`src/rtl/pipe_stage_skid.sv`:
```
// Elastic pipeline stage: valid/ready handshake with a one-entry skid buffer,
// flush with control-field masking, and saturating stall/bubble counters.
module pipe_stage_skid #(
    parameter int CTRL_W = 8,
    parameter int DATA_W = 64,
    parameter int CNT_W  = 16
) (
    input  logic              CLK,
    input  logic              RST,
    input  logic              FLUSH,
    input  logic              cnt_clr,

    input  logic              in_valid,
    output logic              in_ready,
    input  logic [CTRL_W-1:0] in_ctrl,
    input  logic [DATA_W-1:0] in_data,

    output logic              out_valid,
    input  logic              out_ready,
    output logic [CTRL_W-1:0] out_ctrl,
    output logic [DATA_W-1:0] out_data,

    output logic [CNT_W-1:0]  stall_cnt,
    output logic [CNT_W-1:0]  bubble_cnt
);

    // Bit 0 is the main-entry valid, bit 1 the skid-entry valid.
    typedef enum logic [1:0] {
        ST_EMPTY = 2'b00,
        ST_ONE   = 2'b01,
        ST_FULL  = 2'b11
    } state_e;

    state_e            state_q, state_d;
    logic              in_ready_q, in_ready_d;
    logic [CTRL_W-1:0] m_ctrl_q, m_ctrl_d;
    logic [DATA_W-1:0] m_data_q, m_data_d;
    logic [CTRL_W-1:0] s_ctrl_q, s_ctrl_d;
    logic [DATA_W-1:0] s_data_q, s_data_d;
    logic [CNT_W-1:0]  stall_cnt_q, stall_cnt_d;
    logic [CNT_W-1:0]  bubble_cnt_q, bubble_cnt_d;

    logic m_valid;
    logic accept;
    logic emit;

    assign m_valid = state_q[0];
    assign accept  = in_valid & in_ready_q;
    assign emit    = m_valid & out_ready;

    // NOTE: every always_comb output gets a default first so no path infers a latch.
    always_comb begin
        state_d  = state_q;
        m_ctrl_d = m_ctrl_q;
        m_data_d = m_data_q;
        s_ctrl_d = s_ctrl_q;
        s_data_d = s_data_q;

        unique case (state_q)
            ST_EMPTY: begin
                if (accept) begin
                    state_d  = ST_ONE;
                    m_ctrl_d = in_ctrl;
                    m_data_d = in_data;
                end
            end
            ST_ONE: begin
                if (accept && emit) begin
                    m_ctrl_d = in_ctrl;
                    m_data_d = in_data;
                end else if (accept) begin
                    state_d  = ST_FULL;
                    s_ctrl_d = in_ctrl;
                    s_data_d = in_data;
                end else if (emit) begin
                    state_d = ST_EMPTY;
                end
            end
            ST_FULL: begin
                if (emit) begin
                    state_d  = ST_ONE;
                    m_ctrl_d = s_ctrl_q;
                    m_data_d = s_data_q;
                end
            end
            default: state_d = ST_EMPTY;
        endcase

        // A squash drops every entry but leaves the payload registers untouched,
        // so out_data keeps showing its last value while invalid.
        if (FLUSH) begin
            state_d  = ST_EMPTY;
            m_ctrl_d = m_ctrl_q;
            m_data_d = m_data_q;
            s_ctrl_d = s_ctrl_q;
            s_data_d = s_data_q;
        end

        // Registered copy of !S.valid keeps in_ready free of combinational paths.
        in_ready_d = (state_d != ST_FULL);
    end

    always_comb begin
        stall_cnt_d  = stall_cnt_q;
        bubble_cnt_d = bubble_cnt_q;
        if (cnt_clr) begin
            stall_cnt_d  = '0;
            bubble_cnt_d = '0;
        end else begin
            if (m_valid && !out_ready && (stall_cnt_q != '1))
                stall_cnt_d = stall_cnt_q + CNT_W'(1);
            if (!m_valid && (bubble_cnt_q != '1))
                bubble_cnt_d = bubble_cnt_q + CNT_W'(1);
        end
    end

    // NOTE: sequential state uses non-blocking assignments only, so every register
    // samples the pre-edge values regardless of statement order.
    always_ff @(posedge CLK) begin
        if (RST) begin
            state_q      <= ST_EMPTY;
            in_ready_q   <= 1'b1;
            // NOTE: the payload registers are reset too; out_data must read 0 after reset.
            m_ctrl_q     <= '0;
            m_data_q     <= '0;
            s_ctrl_q     <= '0;
            s_data_q     <= '0;
            stall_cnt_q  <= '0;
            bubble_cnt_q <= '0;
        end else begin
            state_q      <= state_d;
            in_ready_q   <= in_ready_d;
            m_ctrl_q     <= m_ctrl_d;
            m_data_q     <= m_data_d;
            s_ctrl_q     <= s_ctrl_d;
            s_data_q     <= s_data_d;
            stall_cnt_q  <= stall_cnt_d;
            bubble_cnt_q <= bubble_cnt_d;
        end
    end

    assign in_ready   = in_ready_q;
    assign out_valid  = m_valid;
    assign out_ctrl   = m_valid ? m_ctrl_q : '0;
    assign out_data   = m_data_q;
    assign stall_cnt  = stall_cnt_q;
    assign bubble_cnt = bubble_cnt_q;

endmodule

```
`config.mk`:
```
export PLATFORM = asap7
export DESIGN_NAME = pipe_stage_skid
export DESIGN_NICKNAME = d
export VERILOG_FILES = /design/src/rtl/pipe_stage_skid.sv
export SDC_FILE = /design/constraint.sdc
export NUM_CORES = 1
export LEC_CHECK = 0
export BUFFER_PORTS_ARGS = -buffer_cell BUFx2_ASAP7_75t_R
export CAP_MARGIN = 40
export CORE_ASPECT_RATIO = 1.5
export CORE_MARGIN = 0.5
export CORE_UTILIZATION = 57
export CORNER = BC
export CTS_CLUSTER_SIZE = 14
export DETAILED_ROUTE_END_ITERATION = 6
export PLACE_DENSITY = 0.86
export SLEW_MARGIN = 20
export SYNTH_ARGS = -nofsm -noshare
export SYNTH_HDL_FRONTEND = slang
export SYNTH_SLANG_ARGS = --single-unit
```
`constraint.sdc`:
```
# times in ps, capacitances in fF
create_clock -name CLK -period 210 [get_ports CLK]
set_clock_uncertainty 5 [all_clocks]
set_input_delay 63 -clock CLK [delete_from_list [all_inputs] [get_ports CLK]]
set_output_delay 63 -clock CLK [all_outputs]
set_load 1 [all_outputs]
```
# == Word level (Yosys, flattened, before mapping) ==
# Index checks and enable logic that the tools add are counted.
# Widths: inputs -> output; s select.
# op_classes
addsub,2
eq_ne,8
n_mux,16
bitwise,4
n_reduce_logical,11
# op_table
operator,n
$mux 64,3
$pmux 64 s3,1
$add 16x1->16 const B,2
$mux 8,4
$ne 16x16->1 const B,2
$pmux 8 s3,1
$mux 2,6
$ne 2x2->1 const B,4
$pmux 2 s3,1
$reduce_and 5->1,1
$logic_and 1x1->1,4
$reduce_and 4->1,1
$reduce_bool 3->1,1
$and 1x1->1,2
$eq 2x1->1 const B,1
$eq 2x2->1 const B,1
$logic_not 1->1,2
$logic_not 2->1,1
$not 1->1,2
$reduce_or 2->1,1
# word_totals
regBits,179
inputBits,78
out_inout_bits,106

# == Logic depth before layout (Yosys ltp) ==
# Gate-level depths: netlist of run 1.
# logic_depth
ltp_word,7
depth_mapped,7
depth_no_buf,4

# == Least setup slack after synthesis of run 1 ==
# OpenSTA, ideal clock, no wires.
# synth_timing
path_kind,input-to-reg
from,input out_ready
to,register s_data_q[10]
setup_ps,15.2
arrival_time_ps,181.6
t_required_ps,189.8
path_slack_ps,8.2
stages,6
path_buffers,2
path_cell_list,OR2x2 > OR5x1 > BUFx6f > BUFx3 > NAND2x1 > OA211x2
# synth_between
elab_chain_cells,4
# synth_lines
element,line_no,text
from (decl),19,"input logic out_ready,"
$and 1x1->1,49,assign emit = m_valid & out_ready;
$logic_and 1x1->1,68,if (accept && emit) begin
$not 1->1 (no line),--,
$reduce_and 4->1 (no line),--,
to (signal assigned),136,s_data_q <= s_data_d;
to (decl),39,"logic [DATA_W-1:0] s_data_q, s_data_d;"
# Every way passes these cells.
# A chain may end at the register's enable or synchronous reset.

# == Final worst setup path of run 1 ==
# layout_timing
from,register state_q[0]
to,output out_ctrl[5]
# layout_between
elab_chain_cells,1
# layout_lines
element,line_no,text
from (decl),34,"state_e state_q, state_d;"
from (signal assigned),131,state_q <= state_d;
$mux 8,144,assign out_ctrl = m_valid ? m_ctrl_q : '0;
to (decl),20,"output logic [CTRL_W-1:0] out_ctrl,"
# Every way passes these cells.

==> impl_metrics.py, run 1 <==
metrics = {
    "finish": {
        "final_nets": 1284,
        "syn_to_final_growth_pct": 26.23,
        "final-seq-area_um2": 52.24,
        "drive_above_1_share_pct": 49.43,
        "multi_input_area_um2": 63.95,
        "stdcell_area_um2": 160.7,
        "n_fill_cell": 1004,
        "mostFrequentLayoutCell": "BUFx2",
        "layout_common_cells": "BUFx2 (178), DFFHQNx1 (176), OA211x2 (154)",
        "final_cells": 1352,
        "fin_util_pct": 73.11,
        "n_antenna_cell": 0,
    },
    "cts": {
        "cts_buffer_depth": 2,
        "clkTransAtPathRegs_ps": 14,
        "clkLatencyLatePin_ps": 65,
        "numClockSinks": 179,
        "htreeDepth": 4,
        "ctsHoldBuffers": 0,
        "cts_tree": "done",
        "root_buffer": "BUFx4",
        "numCtsBuffers": 17,
    },
    "global_route": {
        "grt_pass1_vias": 8886,
        "grt.total_usage_pct": 12.26,
        "grt-ovfl-total": 0,
        "grt_start_max_net_pins": 60,
        "grt_first_pass_wirelength_um": 4103,
    },
    "power": {
        "leakagePower_uw": 0.1084,
        "pwr_density_cell_nw_per_um2": 18090,
        "ir_drop_v": 0.008263,
    },
    "timing": {
        "period_share_pct": 108.4,
        "worst_pin_slew_ps": 91.10,
        "period_needed_ps": 227.6,
        "slew_viol_final": 0,
        "hold_viol": 0,
        "slew-limit-headroom_pct": 71.53,
        "finalSetupViolCount": 81,
        "final.setup.tns_ps": -729.2,
        "fmax_mhz": 4394,
        "setup_ws_ps": -17.58,
        "hold_slack_ps": 12.02,
        "rsz0062_at_grt": "yes",
    },
    "place": {
        "placedCellCount": 1248,
        "detailed_place_hpwl_um": 1795,
        "io_buffers": 183,
        "place_congestion": 0.5842,
        "placed_area_um2": 144.5,
    },
    "setup_path": {
        "path_max_fanout": 7,
        "path_class": "flop to primary output",
        "worstSetupStartpointType": "flop",
        "cp_slowest_cell": "DFFHQNx1",
        "critical_path_arrival_ps": 160,
        "cp_slowest_stage_delay_ps": 41,
        "end_kind": "primary output",
        "path_buf_inv": 3,
        "cp.required_ps": 142,
        "crit_chain": "BUFx6f > BUFx12f > NOR2x2 > BUFx3",
        "crit_family": "buffers and inverters",
    },
    "synthesis": {
        "synth_cell_types": 31,
        "syn_area_um2": 127.3,
        "syn-instance-count": 952,
        "ys_ff_latch": 179,
        "postSynthAreaPerCell_um2": 0.1337,
        "seq_area_frac_synth_pct": 41.00,
        "yosys_warnings": 1,
        "synth_nets": 1030,
    },
    "detailed_routing": {
        "wl_um": 2853,
        "ant_nets": 0,
        "wl_m2_um": 965,
        "post-route-drc-count": 0,
        "dr_wl_m3_um": 1533,
        "dr.pass1.iters": 4,
        "first_iter_violations": 209,
        "wl_per_cell_um": 2.110,
        "m4_wirelength_um": 251,
        "vias": 9632,
        "viasPerCell": 7.124,
    },
    "run_status": {
        "violations": "setup timing",
        "status": "complete, but fails checks",
    },
    "die": {
        "fp.dieH_um": 19.30,
        "die_w_um": 13.20,
        "start_util_pct": 57.92,
        "coreArea_um2": 219.8,
        "dieArea_um2": 254.8,
        "pin_count": 184,
        "rows": 67,
    },
    "flow_run": {
        "maxCapViolCount": 0,
    },
    "hold_path": {
        "hp-class": "primary input to flop",
    },
}
==> worst reg2reg max path, stage by stage, from the launching register on <==
cell	delay (ps)
DFFHQNx1	41
BUFx6f	17
BUFx3	13
BUFx6f	13
NOR2x2	11
AO31x2	26
BUFx6f	18
BUFx6f	14
BUFx6f	13
OA211x2	29
AOI211x1	12
==> repair_timing <==
action	4_1_cts	5_1_grt
pin swaps	0	8
setup buffers	13	39
setup endpoints to repair	21	91
gates cloned	0	27
resized for setup	28	85
==> path summary, 6_finish.rpt <==
check	start	endpoint	slack, ps	cells past startpoint
max	state_q[0]	out_ctrl[5]	-18	4
min	in_data[53]	s_data_q[53]	12	2
max reg2reg	state_q[0]	out_data[34]	-15	10
min reg2reg	stall_cnt[15]	stall_cnt[15]	35	1
==> layer usage <==
layer	vias up	global-route usage [%]	share of wire [%]
M3	611	26.04	54
M6	0	0	0
M4	118	3.701	8.8
M5	0	3.741	3.6
M7	-	0	0
M1	3785	-	-
M2	5118	26.04	34
==> Yosys cell counts <==
cell type,n,area (µm²)
AND3x1,12,1.050
OA21x2,8,0.8165
AOI21x1,6,0.6998
NOR3x1,7,1.123
INVx1,113,4.943
OR3x1,14,1.225
NOR2x1,89,7.786
AND5x1,1,0.1166
AND2x2,68,5.949
BUFx4f,2,0.2333
OA211x2,154,17.96
NAND2x1,80,6.998
AOI211x1,67,11.72
BUFx12f,1,0.2624
AO31x2,3,0.6998
AND4x1,1,0.1021
BUFx6f,6,0.8748
NAND2x2,1,0.1458
AO221x1,1,0.1458
OAI21x1,4,0.4666
AO21x1,26,2.274
AO32x1,1,0.1166
AO22x1,1,0.1312
OR2x2,9,0.7873
BUFx3,14,1.225
OA31x2,1,0.2187
OR5x1,7,0.8165
DFFHQNx1,179,52.20
OR4x1,19,1.939
BUFx2,56,4.082
AOI221x1,1,0.2041
==> where the power goes <==
group	internal (µW)	switching (µW)	leakage, µW	total (µW)
sequential	1340	32.7	0.0294	1380
clock	695	490	0.00516	1180
combinational	183	162	0.0738	345
total	2220	684	0.108	2910
==> layout make-up <==
class                      instances  area share [%]
clock buffer                      26           3.212
clock inverter                     5          0.2450
inverter                         113           3.157
multi-input combinational        582           39.79
sequential                       179           32.51
tap                              134           2.431
timing repair buffer             313           18.65
==> cells by family (layout without fill, tap and decap cells) <==
group	Yosys count	in the layout	synth area share, %
AO/OA/AOI/OAI	273	273	27.85
buffers and inverters	192	457	9.127
flip-flops	179	179	41.00
AND/OR/NAND/NOR	308	309	22.02
==> stage by stage <==
| stage | setup WS (ps) | power (µW) |
|---|---|---|
| 6_report | -17.58 | 2906 |
| 5_1_grt | -24.33 | 2959 |
| 4_1_cts | -19.64 | 2862 |
| 3_5_place_dp | -21.58 | 1709 |
| 3_3_place_gp | -20.32 | 1707 |
| 2_1_floorplan | 8.229 | 1601 |
==> registers in the layout, summed over array words and instances, names as in the netlist <==
signal / cells
in_ready: 1
s_data_q: 64
stall_cnt: 16
bubble_cnt: 16
m_ctrl_q: 8
out_data: 64
s_ctrl_q: 8
state_q: 2
Note: power is estimated with default switching activity, not from simulation.
==> run 2, diff against run 1 <==
Settings changed: SKIP_LAST_GASP from default to 1.
==> run 2 against run 1 <==
The run still ends with setup timing unresolved. Final area decreased by 3.8%. Clock-buffer cell count unchanged. Clock power about the same. Wire length decreased by 9.1%. Register-to-register slack improved by 16 ps. Largest power group unchanged.
==> impl_metrics.py, run 2 (synthesis gave the netlist of run 1 again) <==
metrics = {
    "detailed_routing": {
        "wl_per_cell_um": 1.973,
        "dr.pass1.iters": 4,
        "ant_nets": 0,
        "first_iter_violations": 212,
        "wl_um": 2592,
        "viasPerCell": 7.061,
        "post-route-drc-count": 0,
        "vias": 9278,
    },
    "timing": {
        "final.setup.tns_ps": -144.4,
        "hold_slack_ps": 13.92,
        "hold_viol": 0,
        "worst_pin_slew_ps": 87.47,
        "slew-limit-headroom_pct": 72.66,
        "period_needed_ps": 226.9,
        "fmax_mhz": 4408,
        "finalSetupViolCount": 9,
        "setup_ws_ps": -16.86,
        "rsz0062_at_grt": "yes",
        "period_share_pct": 108.0,
        "slew_viol_final": 0,
    },
    "cts": {
        "clkLatencyLatePin_ps": 64,
        "clkTransAtPathRegs_ps": 16,
        "cts_buffer_depth": 2,
        "numClockSinks": 179,
        "htreeDepth": 4,
        "cts_tree": "done",
        "numCtsBuffers": 17,
        "root_buffer": "BUFx4",
    },
    "die": {
        "pin_count": 184,
        "start_util_pct": 57.92,
        "die_w_um": 13.20,
        "rows": 67,
        "dieArea_um2": 254.8,
        "fp.dieH_um": 19.30,
        "coreArea_um2": 219.8,
    },
    "flow_run": {
        "maxCapViolCount": 0,
    },
    "global_route": {
        "grt_first_pass_wirelength_um": 4102,
        "grt_start_max_net_pins": 60,
        "grt-ovfl-total": 0,
        "grt_pass1_vias": 8866,
        "grt.total_usage_pct": 12.25,
    },
    "place": {
        "io_buffers": 183,
        "place_congestion": 0.5842,
        "detailed_place_hpwl_um": 1795,
    },
    "finish": {
        "n_fill_cell": 1060,
        "mostFrequentLayoutCell": "BUFx2",
        "fin_util_pct": 70.31,
        "layout_common_cells": "BUFx2 (177), DFFHQNx1 (176), OA211x2 (154)",
        "n_antenna_cell": 0,
        "drive_above_1_share_pct": 47.80,
        "final_nets": 1246,
        "syn_to_final_growth_pct": 21.38,
    },
    "power": {
        "leakagePower_uw": 0.1010,
        "pwr_density_cell_nw_per_um2": 18540,
        "ir_drop_v": 0.008303,
        "p_total_uw": 2865,
    },
    "setup_path": {
        "r2r-end": "out_data[35]",
        "reg2regPathDepth": 7,
        "rrSetupSlack_ps": 0.7,
        "critical_path_arrival_ps": 159,
        "r2r-start": "state_q[0]",
        "worstSetupStartpointType": "flop",
        "cp.required_ps": 142,
        "path_max_fanout": 4,
        "path_class": "flop to primary output",
        "end_kind": "primary output",
    },
    "hold_path": {
        "hold_end": "s_data_q[53]",
        "hp-class": "primary input to flop",
        "min_from": "in_data[53]",
        "min_delay_path_depth": 2,
    },
    "run_status": {
        "violations": "setup timing",
        "status": "complete, but fails checks",
    },
}
run 2: layer usage:
layer	track usage [%]	routed length, µm	up-vias	part of all wire [%]
M7	0	0	-	0
M3	26.04	1351	581	52
M6	0	0	0	0
M4	3.701	218	117	8.4
M5	3.741	101	0	3.9
M2	26.00	920	4872	35
M1	-	-	3708	-
run 2: power breakdown:
group          internal [µW]  leakage [µW]  total (µW)  switching [µW]
sequential              1340        0.0294        1380            32.2
combinational            158        0.0665         308             151
clock                    693       0.00516        1180             486
run 2: worst max-delay path by stage:
stage                    start            to  slack, ps  cells after the start
floorplan            out_ready  s_data_q[10]          8                      6
global placement     out_ready  s_data_q[16]        -20                      7
detailed placement   out_ready  s_data_q[17]        -22                      7
CTS                 state_q[0]   out_ctrl[4]        -20                      4
global route        state_q[0]   out_ctrl[2]        -24                      4
finish              state_q[0]   out_ctrl[4]        -17                      4
run 2: metrics by stage:
stage          cells  setup WS (ps)  area, µm²
5_1_grt         1314         -23.87      154.5
6_report        1314         -16.86      154.5
2_1_floorplan    952          8.229      127.3
4_1_cts         1289         -19.64      151.4
3_5_place_dp    1248         -21.58      144.5
3_3_place_gp    1248         -20.32      144.5
run 2: layout make-up:
type	count	area [µm²]	area share [%]
timing repair buffer	276	24.01	15.54
clock inverter	5	0.3937	0.2547
clock buffer	26	5.161	3.340
multi-input combinational	581	63.74	41.25
inverter	113	5.074	3.283
tap	134	3.907	2.529
sequential	179	52.24	33.81
run 2: worst max-delay path, cell delays in order (launching register included):
cell and delay, ps:
DFFHQNx1 41, BUFx6f 17, BUFx3 15, NOR2x1 7, BUFx2 15
run 2: timing repair:
item,CTS,global route
setup buffers,13,24
gates cloned,0,5
pin swaps,0,2
hold buffers,0,0
resized for setup,17,25
hold endpoints to repair,0,0
setup endpoints to repair,21,87
